$ cat config.mk
export PLATFORM = asap7
export DESIGN_NAME = mem_stage
export DESIGN_NICKNAME = d
export VERILOG_FILES = /design/src/rtl/mem_stage.sv
export SDC_FILE = /design/constraint.sdc
export NUM_CORES = 1
export LEC_CHECK = 0
export BUFFER_PORTS_ARGS = -buffer_cell BUFx2_ASAP7_75t_R
export CAP_MARGIN = 20
export CORE_ASPECT_RATIO = 0.8
export CORE_MARGIN = 1
export CORE_UTILIZATION = 41
export CORNER = TC
export DETAILED_ROUTE_END_ITERATION = 12
export GPL_TIMING_DRIVEN = 0
export PLACE_DENSITY = 0.83
export SKIP_LAST_GASP = 1
export SLEW_MARGIN = 15
export SYNTH_ARGS = -nofsm -noshare
export SYNTH_HDL_FRONTEND = slang
export SYNTH_SLANG_ARGS = --single-unit
export TNS_END_PERCENT = 10
$ cat constraint.sdc
# times in ps, capacitances in fF
create_clock -name clk -period 220 [get_ports clk]
set_clock_uncertainty 10 [all_clocks]
set_input_delay 11 -clock clk [delete_from_list [all_inputs] [get_ports clk]]
set_output_delay 11 -clock clk [all_outputs]
set_load 3 [all_outputs]
$ cat src/rtl/mem_stage.sv
// Memory stage: data-memory req/ack access, branch resolve, forwarding taps and MEM/WB register.
// Optional access watchdog enabled by defining MEM_STAGE_TIMEOUT_EN.
module mem_stage #(
    parameter int TIMEOUT_CYCLES = 255
) (
    input  logic        clk,
    input  logic        reset,
    input  logic        WB_EN_in,
    input  logic        MEM_R_EN_in,
    input  logic        MEM_W_EN_in,
    input  logic        MEM_TO_REG_in,
    input  logic        is_BRANCH_in,
    input  logic        zero_in,
    input  logic [31:0] alu_result,
    input  logic [31:0] store_data,
    input  logic [4:0]  regD_in,
    input  logic [31:0] PCNEXT_in,
    output logic        dmem_req,
    output logic        dmem_we,
    output logic [31:0] dmem_addr,
    output logic [31:0] dmem_wdata,
    input  logic        dmem_ack,
    input  logic [31:0] dmem_rdata,
    output logic        stall,
    output logic        branch_taken,
    output logic [31:0] branch_target,
    output logic        fwd_RegW_en,
    output logic [4:0]  fwd_regD,
    output logic [31:0] fwd_data,
    output logic        wb_WB_EN,
    output logic        wb_MEM_TO_REG,
    output logic [4:0]  wb_regD,
    output logic [31:0] wb_alu_data,
    output logic [31:0] wb_mem_data,
    output logic        bus_error
);

    typedef enum logic {IDLE, WAIT} state_t;

    state_t state;
    logic   mem_op;
    logic   abandon;
    logic   complete_read;

    assign mem_op        = MEM_R_EN_in | MEM_W_EN_in;
    assign dmem_req      = ~reset & (mem_op | (state == WAIT));
    assign dmem_we       = MEM_W_EN_in;
    assign dmem_addr     = {alu_result[31:2], 2'b00};
    assign dmem_wdata    = store_data;
    assign stall         = dmem_req & ~dmem_ack & ~abandon;
    // A simultaneous read/write request is treated as a write, so no load data.
    assign complete_read = dmem_req & dmem_ack & MEM_R_EN_in & ~MEM_W_EN_in;

    assign branch_taken  = ~reset & is_BRANCH_in & zero_in;
    assign branch_target = PCNEXT_in;

    assign fwd_RegW_en   = WB_EN_in;
    assign fwd_regD      = regD_in;
    assign fwd_data      = alu_result;

`ifdef MEM_STAGE_TIMEOUT_EN
    localparam int CW = $clog2(TIMEOUT_CYCLES + 1);

    logic [CW-1:0] wait_count;

    // Ack in the final allowed cycle still completes normally.
    assign abandon   = dmem_req & ~dmem_ack & (wait_count == CW'(TIMEOUT_CYCLES - 1));
    assign bus_error = abandon;

    always_ff @(posedge clk) begin
        if (reset || !dmem_req || dmem_ack || abandon) begin
            wait_count <= '0;
        end else begin
            wait_count <= wait_count + CW'(1);
        end
    end
`else
    logic unused_timeout_cfg;

    assign unused_timeout_cfg = ^TIMEOUT_CYCLES;
    assign abandon            = 1'b0;
    assign bus_error          = 1'b0;
`endif

    always_ff @(posedge clk) begin
        if (reset) begin
            state <= IDLE;
        end else begin
            case (state)
                IDLE:    state <= stall ? WAIT : IDLE;
                WAIT:    state <= stall ? WAIT : IDLE;
                default: state <= IDLE;
            endcase
        end
    end

    // While stalled only the valid bit drops; the payload keeps its old value.
    always_ff @(posedge clk) begin
        if (reset) begin
            wb_WB_EN      <= 1'b0;
            wb_MEM_TO_REG <= 1'b0;
            wb_regD       <= '0;
            wb_alu_data   <= '0;
            wb_mem_data   <= '0;
        end else if (stall) begin
            wb_WB_EN      <= 1'b0;
        end else begin
            wb_WB_EN      <= WB_EN_in & ~abandon;
            wb_MEM_TO_REG <= MEM_TO_REG_in;
            wb_regD       <= regD_in;
            wb_alu_data   <= alu_result;
            wb_mem_data   <= complete_read ? dmem_rdata : 32'd0;
        end
    end

endmodule

==> results.txt, run 1 <==
Internal power - 0.826 mW
WL/cell - 2.00 um
Sw Share - 0.272
Core region area - 127 um^2
CTS root buf - BUFx4
Area of the mapped netlist - 53.5 um^2
Wirelength, routed - 2050 um
Critical Path AT - 268 ps
Kind of cell adding the most delay to the critical path - buffers and inverters
Post-route cell area - 92.9 um^2
Syn-to-layout area delta - 73.7%
Worst hold path type - input port to flip-flop
Top_reg_cell synth - DFFHQNx1
Synth Instances - 464
MaxCap Viol Count - 0
Clk sink count - 72
Die width - 14.8 um
Req. time, crit path - 269 ps
CTS tree - done
CP Launch Type - flip-flop
Worst-path clk slew - 23 ps
Nets@finish - 1090
Most area-hungry cell type in the Yosys netlist - DFFHQNx1
Clock Power Share - 0.336
Slowest CP cell - DFFHQNx1
First-pass GRT wire length - 2930 um
Post-DP Area - 76.4 um^2
Worst slew pin tran - 41.0 ps
Fillcell total - 577
Cell repeated most along the worst path - BUFx3
Fmax - 4.58 GHz
Buffers & Inverters on Critical Path - 4
Status - finished, final reports clean
Multi-input gate area - 16.6 um^2
Final Max Slew Viols - 0
PwrDens - 12200 mW/mm^2
Combinational share of power - 0.299
Synthesized area per cell - 0.115 um^2
Routability cong. - 0.583
Yosys top cell area share - 0.393
Sequential share of power - 0.364
Register Area - 21.0 um^2
Worst path max stage delay - 56 ps
Slew Limit Headroom - 0.872
GRT Resource Usage Total - 0.129
Leakage power - 89.9 nW
IO Count - 352
Final hold violation count - 0
Tcrit/Tclk final - 0.993
Starting Density - 0.422
Crit Path Max Fanout - 10
Synth unique cells - 20
Vias in the first global route - 6076
Worst-Skew Late Latency - 63 ps
Share of layout cells above drive strength 1 - 0.801
Detailed Place HPWL - 1320 um
Vias/cell - 5.87
RSZ-0062 raised after global routing - true
PortBufs - 284
Htree depth - 3
Synthesized flop and latch total - 72
WS Path Type - flip-flop to flip-flop
Residual DRC - 0
Die Area - 180 um^2
Max VDD drop - 0.00525 V
Largest net degree at the start of global routing - 13
Setup TNS - 0 ps
Fraction of registers with async set/reset - 0
NetSw - 0.308 mW
Antenna diode count - 0
Ranking of synthesized cells by area - DFFHQNx1 39%, BUFx2 20%, OA211x2 8.3%, AO22x2 8.2%, INVx1 6.3%
Ys Warns - 1
Worst-case clock buffer depth - 2
Sequential element share of the synthesized area - 0.393
Post-route minimum period - 218 ps
Cell Rows - 37
Critical Path End Type - flip-flop
DRT Pass-1 Iters - 4
Final setup viols - 0
Routed Antenna Nets - 0
Routed via count - 6032
CTS Buf Count - 9
Total grt overflow - 0
Crit-path cells - INVx2 -> BUFx3 -> BUFx3 -> BUFx3 -> OA211x2 -> AO21x2
Chip Height - 12.2 um
DRT iter0 DRCs - 91
## worst reg2reg max path: stages, from the launching register on
cell      delay [ps]
DFFHQNx1          56
INVx2             14
BUFx3             20
BUFx3             25
BUFx3             29
OA211x2           35
AO21x2            25
## Yosys cell counts (2+ instances only)
cell	instances
BUFx2	146
INVx1	77
DFFHQNx1	72
OA211x2	38
AND2x2	36
AO21x1	31
AO22x2	30
BUFx3	10
BUFx6f	6
AO21x2	5
AND3x1	2
AO22x1	2
AOI211x1	2
## flip-flops by register name, indices dropped and copies added (netlist names)
signal / flops
wb_alu_data: 32
wb_MEM_TO_REG: 1
state: 1
wb_regD: 5
wb_mem_data: 32
wb_WB_EN: 1
## power groups by stage
stage                     clock network, mW  registers, mW  logic (mW)
after global routing                  0.397          0.414       0.352
after floorplan                           0          0.428       0.173
final                                 0.381          0.413       0.340
after CTS                             0.382          0.413       0.330
after global placement                    0          0.429       0.277
after detailed placement                  0          0.429       0.279
## path summary, 6_finish.rpt
| kind | from | endpoint | slack (ps) | cells after the start |
|---|---|---|---|---|
| min | WB_EN_in | wb_WB_EN | 4 | 5 |
| max reg2reg | state | wb_alu_data[0] | 2 | 6 |
| max | state | wb_alu_data[0] | 2 | 6 |
| min reg2reg | wb_mem_data[5] | wb_mem_data[5] | 57 | 2 |
## metal layers
metal	up-vias	wire (um)	part of all wire	GRT usage
M3	603	962	0.47	0.265
M4	232	307	0.15	0.0808
M1	2305	-	-	-
M5	0	194	0.094	0.0628
M6	0	0	0	0
M2	2892	590	0.29	0.226
M7	-	0	0	0
## cell usage in the layout (no fill, tap or decap), types with 2 or more instances in the layout
| cell type | instances |
|---|---|
| BUFx3 | 16 |
| DFFHQNx1 | 72 |
| BUFx24 | 3 |
| AOI211x1 | 2 |
| INVx3 | 2 |
| BUFx6f | 7 |
| AO22x2 | 30 |
| AND3x1 | 2 |
| AO21x1 | 31 |
| TIELOx1 | 3 |
| BUFx2 | 612 |
| OA211x2 | 38 |
| BUFx4 | 9 |
| AO22x1 | 2 |
| AND2x2 | 36 |
| AO21x2 | 5 |
| INVx1 | 76 |
## kinds of logic (layout without fill, tap and decap cells)
kind of cell,after synthesis,after routing,share of synthesized area
other,1,3,0.000818
buffers and inverters,240,727,0.296
AO/OA/AOI/OAI,110,110,0.241
flip-flops,72,72,0.393
AND/OR/NAND/NOR,41,41,0.0701
## stage by stage
stage / total power, mW / hold slack, ps / cells / util / setup slack [ps]
2_1_floorplan: 0.601 / -3.31 / 466 / - / 31.1
3_3_place_gp: 0.706 / 22.5 / 824 / 0.603 / 17.9
3_5_place_dp: 0.708 / 22.9 / 824 / 0.603 / 15.0
4_1_cts: 1.13 / -12.7 / 1012 / 0.723 / -7.92
5_1_grt: 1.16 / 1.07 / 1027 / 0.733 / -9.57
6_report: 1.13 / 4.21 / 1027 / 0.733 / 1.53
## what timing repair did
action                                  in CTS  in global routing
hold buffers                               169                 14
hold endpoints to repair                    71                 14
endpoints found under the setup margin       2                 14
resized for setup                            6                  2
setup buffers                                4                  1
pin swaps                                    1                  0
## cell type report
type,count,share of cell area
Inverter,78,0.0372
Clock inverter,1,0.000785
Tap cell,74,0.0232
Multi-Input combinational cell,151,0.179
Tie cell,3,0.00141
Clock buffer,15,0.0278
Timing Repair Buffer,472,0.372
Sequential cell,72,0.226
Buffer,161,0.133
Note: power is estimated with default switching activity, not from simulation.
==> run 2: changes to the inputs <==
CORE_UTILIZATION = 44   (was 41)
GPL_ROUTABILITY_DRIVEN = 0   (was default)
PLACE_DENSITY = 0.88   (was 0.83)
clock period = 271 ps   (was 220 ps; I/O delays follow)
==> run 2 against run 1 <==
Worst setup slack gained 15 ps. Combinational power is 20% lower. First-iteration DRC count shrank 12%. Total power down 19%. Non-clock buffer count shrank 4. Sequential power down 19%. Worst hold slack worse by 1.5 ps. Critical path depth down 1. Final cell count down 0.58%. Via count down 0.27%. Global-route usage grew 0.84 points. Critical endpoint is now stall. Largest cell class unchanged.
==> results.txt, run 2 (synthesis results as in run 1) <==
Critical hold path startpoint - reset
Detailed Place HPWL - 1290 um
Max VDD drop - 0.00437 V
Worst-path clk slew - 25 ps
Crit Path Max Fanout - 10
CTS Buf Count - 9
GRT Resource Usage Total - 0.138
CTS tree - done
Final setup viols - 0
RSZ-0062 raised after global routing - false
Routed Antenna Nets - 0
Post-place setup slack - 65.3 ps
Starting Density - 0.449
Setup TNS - 0 ps
Multi-input gate area - 16.6 um^2
CP Launch Type - flip-flop
Hold Path Sink - wb_regD[4]
Worst-Skew Late Latency - 64 ps
Worst hold path type - input port to flip-flop
Post-route minimum period - 255 ps
Syn-to-layout area delta - 72.9%
DRT Pass-1 Iters - 4
Nets@finish - 1086
Wirelength, routed - 1980 um
Htree depth - 3
Chip Height - 11.9 um
PortBufs - 284
Status - finished, final reports clean
Largest net degree at the start of global routing - 14
Residual DRC - 0
Routed M4 length - 285 um
CTS root buf - BUFx4
PwrDens - 9940 mW/mm^2
IO Count - 352
DRT iter0 DRCs - 80
WS Path Type - flip-flop to output port
Worst Hold Path Cells - 5
WL/cell - 1.94 um
Critical Path AT - 231 ps
Share of layout cells above drive strength 1 - 0.799
Total grt overflow - 0
Leakage power - 90.4 nW
Fmax - 3.92 GHz
Largest regs - wb_alu_data (32), wb_mem_data (32), wb_regD (5)
Worst r2r dst - wb_WB_EN
Critical Path End Type - output port
Fillcell total - 487
Worst r2r path cells - 7
Antenna diode count - 0
Worst path max stage delay - 53 ps
Post-layout util - 0.776
Slew Limit Headroom - 0.869
Vias/cell - 5.89
MaxCap Viol Count - 0
Final hold violation count - 0
Register Area - 21.0 um^2
Cts repair resizes - 0
Final Max Slew Viols - 0
Hold WS - 2.67 ps
Die width - 14.3 um
Commonest cells after routing, fill and taps aside - 610 x BUFx2, 77 x INVx1, 72 x DFFHQNx1
DR top layer - M5
R2R setup slack - 47 ps
R2R Path Start - state
Slowest CP cell - DFFHQNx1
Clk sink count - 72
Worst Slack Setup Final - 16.1 ps
M3 WL - 905 um
M2 Wirelength - 601 um
Req. time, crit path - 247 ps
First-pass GRT wire length - 2940 um
Tcrit/Tclk final - 0.941
Core region area - 119 um^2
Worst slew pin tran - 42.0 ps
Vias in the first global route - 6246
Cell Rows - 36
Crit-path cells - INVx1 -> OAI21x1 -> INVx2 -> BUFx6f -> BUFx2
Commonest non-fill, non-tap cell in the layout - BUFx2
Die Area - 170 um^2
Routed via count - 6016
Worst-case clock buffer depth - 2
run 2: cell count changes in the layout (fill, tap and decap cells not counted), sizes merged:
cell  previous run  this run
INV             79        81
BUF            648       642
run 2: worst max-delay path, delay by kind of cell, from the launching register on:
kind                   cells  cell delay [ps]
buffers and inverters      4               89
AO/OA/AOI/OAI              1               23
flip-flops                 1               53
run 2: through the flow:
| stage | cell area (um^2) | total power, mW | cells |
|---|---|---|---|
| 4_1_cts | 91.3 | 0.911 | 1006 |
| 6_report | 92.4 | 0.919 | 1021 |
| 3_3_place_gp | 76.4 | 0.573 | 822 |
| 3_5_place_dp | 76.4 | 0.575 | 822 |
| 5_1_grt | 92.4 | 0.939 | 1021 |
| 2_1_floorplan | 53.6 | 0.488 | 466 |
run 2: cell type report:
cell class                 count  area share
timing repair buffer         467       0.369
sequential                    72       0.227
multi-input combinational    151       0.180
buffer                       162       0.134
inverter                      78      0.0371
clock buffer                  13      0.0263
tap                           72      0.0227
clock inverter                 3     0.00268
tie                            3     0.00142
run 2: worst max-delay path by stage:
stage	slack, ps	end	startpoint	cells past startpoint
6_report	16	stall	state	5
2_1_floorplan	82	wb_alu_data[8]	state	5
3_3_place_gp	70	wb_mem_data[2]	state	5
3_5_place_dp	65	wb_mem_data[8]	state	5
5_1_grt	3	stall	state	5
4_1_cts	1	stall	state	5
run 2: routing by layer:
metal,vias up,global-route usage
M4,226,0.0883
M1,2297,-
M5,0,0.0675
M3,568,0.281
M7,-,0
M2,2925,0.241
M6,0,0
run 2: power by group:
group / total, mW / internal [mW] / leakage (nW) / switching [mW]
combinational: 0.271 / 0.143 / 70.4 / 0.128
sequential: 0.335 / 0.331 / 16.2 / 0.00487
clock: 0.312 / 0.190 / 3.81 / 0.122
run 2: timing repair:
action	4_1_cts	5_1_grt
setup buffers	0	3
setup endpoints to repair	0	1
hold buffers	168	12
endpoints found under the hold margin	71	6
==> run 3: changes to the inputs <==
ABC_AREA = 1   (was default)
CORE_UTILIZATION = 45   (was 44)
PLACE_DENSITY = 0.89   (was 0.88)
TNS_END_PERCENT = default   (was 10)
==> run 3 against run 2 <==
Maximum frequency is 0.17% lower. Final cell count grew 6.1%. First-iteration DRC count is 3.8% higher. Count of clock-buffer cells in the layout shrank 2. Clock power is 29% lower. Critical path type unchanged.
==> results.txt, run 3 <==
Final Max Slew Viols - 0
NetSw - 0.274 mW
Worst slew pin tran - 75.5 ps
Synth Instances - 491
Wirelength, routed - 1990 um
Worst path max stage delay - 61 ps
Core region area - 121 um^2
Final hold violation count - 0
WL/cell - 1.84 um
Top_reg_cell synth - DFFHQNx1
Vias/cell - 5.46
Multi-input gate area - 18.5 um^2
Residual DRC - 0
WS Path Type - flip-flop to output port
Nets@finish - 1148
Crit-path cells - AOI21x1 -> BUFx4f -> BUFx2
Worst-Skew Late Latency - 62 ps
Post-layout util - 0.800
Starting Density - 0.463
Vias in the first global route - 5941
Synthesized area per cell - 0.114 um^2
Fraction of registers with async set/reset - 0
Fmax - 3.92 GHz
Clock Power Share - 0.264
Leakage power - 85.2 nW
DRT Pass-1 Iters - 6
Sw Share - 0.325
Cell Rows - 36
Share of layout cells above drive strength 1 - 0.671
Internal power - 0.568 mW
Routed Antenna Nets - 0
Fillcell total - 463
Yosys top cell area share - 0.375
Req. time, crit path - 247 ps
Detailed Place HPWL - 1220 um
Worst hold path type - input port to flip-flop
Chip Height - 12.0 um
Slew Limit Headroom - 0.764
Slowest CP cell - DFFHQNx1
Ys Warns - 1
Sequential share of power - 0.400
Ranking of synthesized cells by area - DFFHQNx1 38%, BUFx2 19%, NAND2x1 12%, NAND3x1 10%, INVx1 8.4%
Final setup viols - 0
CTS Buf Count - 9
Worst-path clk slew - 27 ps
Largest net degree at the start of global routing - 14
First-pass GRT wire length - 2830 um
Largest regs - wb_alu_data (32), wb_mem_data (32), wb_regD (5)
Post-route minimum period - 255 ps
Critical Path AT - 232 ps
Routed via count - 5910
Status - finished, final reports clean
Commonest non-fill, non-tap cell in the layout - BUFx2
CTS tree - done
Most area-hungry cell type in the Yosys netlist - DFFHQNx1
Htree depth - 3
Tcrit/Tclk final - 0.942
DRT iter0 DRCs - 83
Worst-case clock buffer depth - 2
IO Count - 352
PortBufs - 283
Die width - 14.5 um
Synthesized flop and latch total - 72
Combinational share of power - 0.336
Synth unique cells - 17
Commonest cells after routing, fill and taps aside - 648 x BUFx2, 107 x INVx1, 74 x NAND2x1
Register Area - 21.0 um^2
Post-synth top cells - 148 x BUFx2, 107 x INVx1, 74 x NAND2x1
Antenna diode count - 0
Total grt overflow - 0
GRT Resource Usage Total - 0.127
Max VDD drop - 0.00332 V
Clk sink count - 72
Sequential element share of the synthesized area - 0.375
Setup TNS - 0 ps
MaxCap Viol Count - 0
R2R setup slack - 27 ps
CP Launch Type - flip-flop
Cell with the most instances after synthesis - BUFx2
PwrDens - 8730 mW/mm^2
Crit Path Max Fanout - 10
CTS root buf - BUFx4
Syn-to-layout area delta - 72.6%
Area of the mapped netlist - 55.9 um^2
Critical Path End Type - output port
Die Area - 173 um^2
RSZ-0062 raised after global routing - false
## run 3: cells by family (layout without fill, tap and decap cells)
family / after synthesis / after routing / share of synthesized area
other: 1 / 3 / 0.000782
and+or+nand+nor: 117 / 117 / 0.231
AOI/OAI and AO/OA: 38 / 38 / 0.100
buffers and inverters: 263 / 781 / 0.293
DFF: 72 / 72 / 0.375
## run 3: final cells by class
cell class,instances,share of cell area
Buffer,155,0.121
Clock buffer,11,0.0137
Clock inverter,5,0.00468
Inverter,107,0.0485
Multi-Input combinational cell,155,0.192
Sequential cell,72,0.217
Tap cell,72,0.0217
Tie cell,3,0.00136
Timing Repair Buffer,503,0.380
## run 3: final timing paths
kind,from,endpoint,cells past startpoint
worst min-delay path,dmem_rdata[16],wb_mem_data[16],6
worst max register to register,state,wb_alu_data[28],7
worst min register to register,wb_mem_data[7],wb_mem_data[7],1
worst max-delay path,state,dmem_req,3
## run 3: per-stage QoR
stage	hold WS, ps	power [mW]	std cells	cell area (um^2)	setup slack, ps
global route	1.84	0.864	1083	96.5	4.22
detailed placement	26.2	0.575	848	78.7	42.0
finish	4.86	0.842	1083	96.5	15.7
CTS	-38.9	0.827	1039	93.3	7.62
global placement	25.8	0.573	848	78.7	42.5
floorplan	8.14	0.490	493	56.0	64.7
## run 3: worst max-delay path: cells and delay by family, from the launching register on
family | cells | cell delay, ps
buffers and inverters | 2 | 71
flip-flops | 1 | 61
AO/OA/AOI/OAI | 1 | 34
## run 3: timing repair
action                                  CTS  global route
setup buffers                             2             0
endpoints found under the setup margin    1             1
pin swaps                                 1             0
hold buffers                            174            44
hold endpoints to repair                 71            15
gates resized for setup                   0             1
gates cloned                              0             0
## run 3: layer usage
metal  vias up  global-route usage  wire [um]  part of all wire
M6           0                   0          0                 0
M2        2799               0.212        553              0.28
M5           0              0.0733        180             0.091
M4         211              0.0718        284              0.14
M3         551               0.267        969              0.49
M1        2349                   -          -                 -
M7           -                   0          0                 0
## run 3: power groups by stage
| stage | logic, mW | clock network, mW | registers (mW) |
|---|---|---|---|
| CTS | 0.267 | 0.223 | 0.336 |
| finish | 0.283 | 0.222 | 0.337 |
| detailed placement | 0.225 | 0 | 0.349 |
| floorplan | 0.142 | 0 | 0.349 |
| global placement | 0.223 | 0 | 0.349 |
| global route | 0.294 | 0.232 | 0.338 |
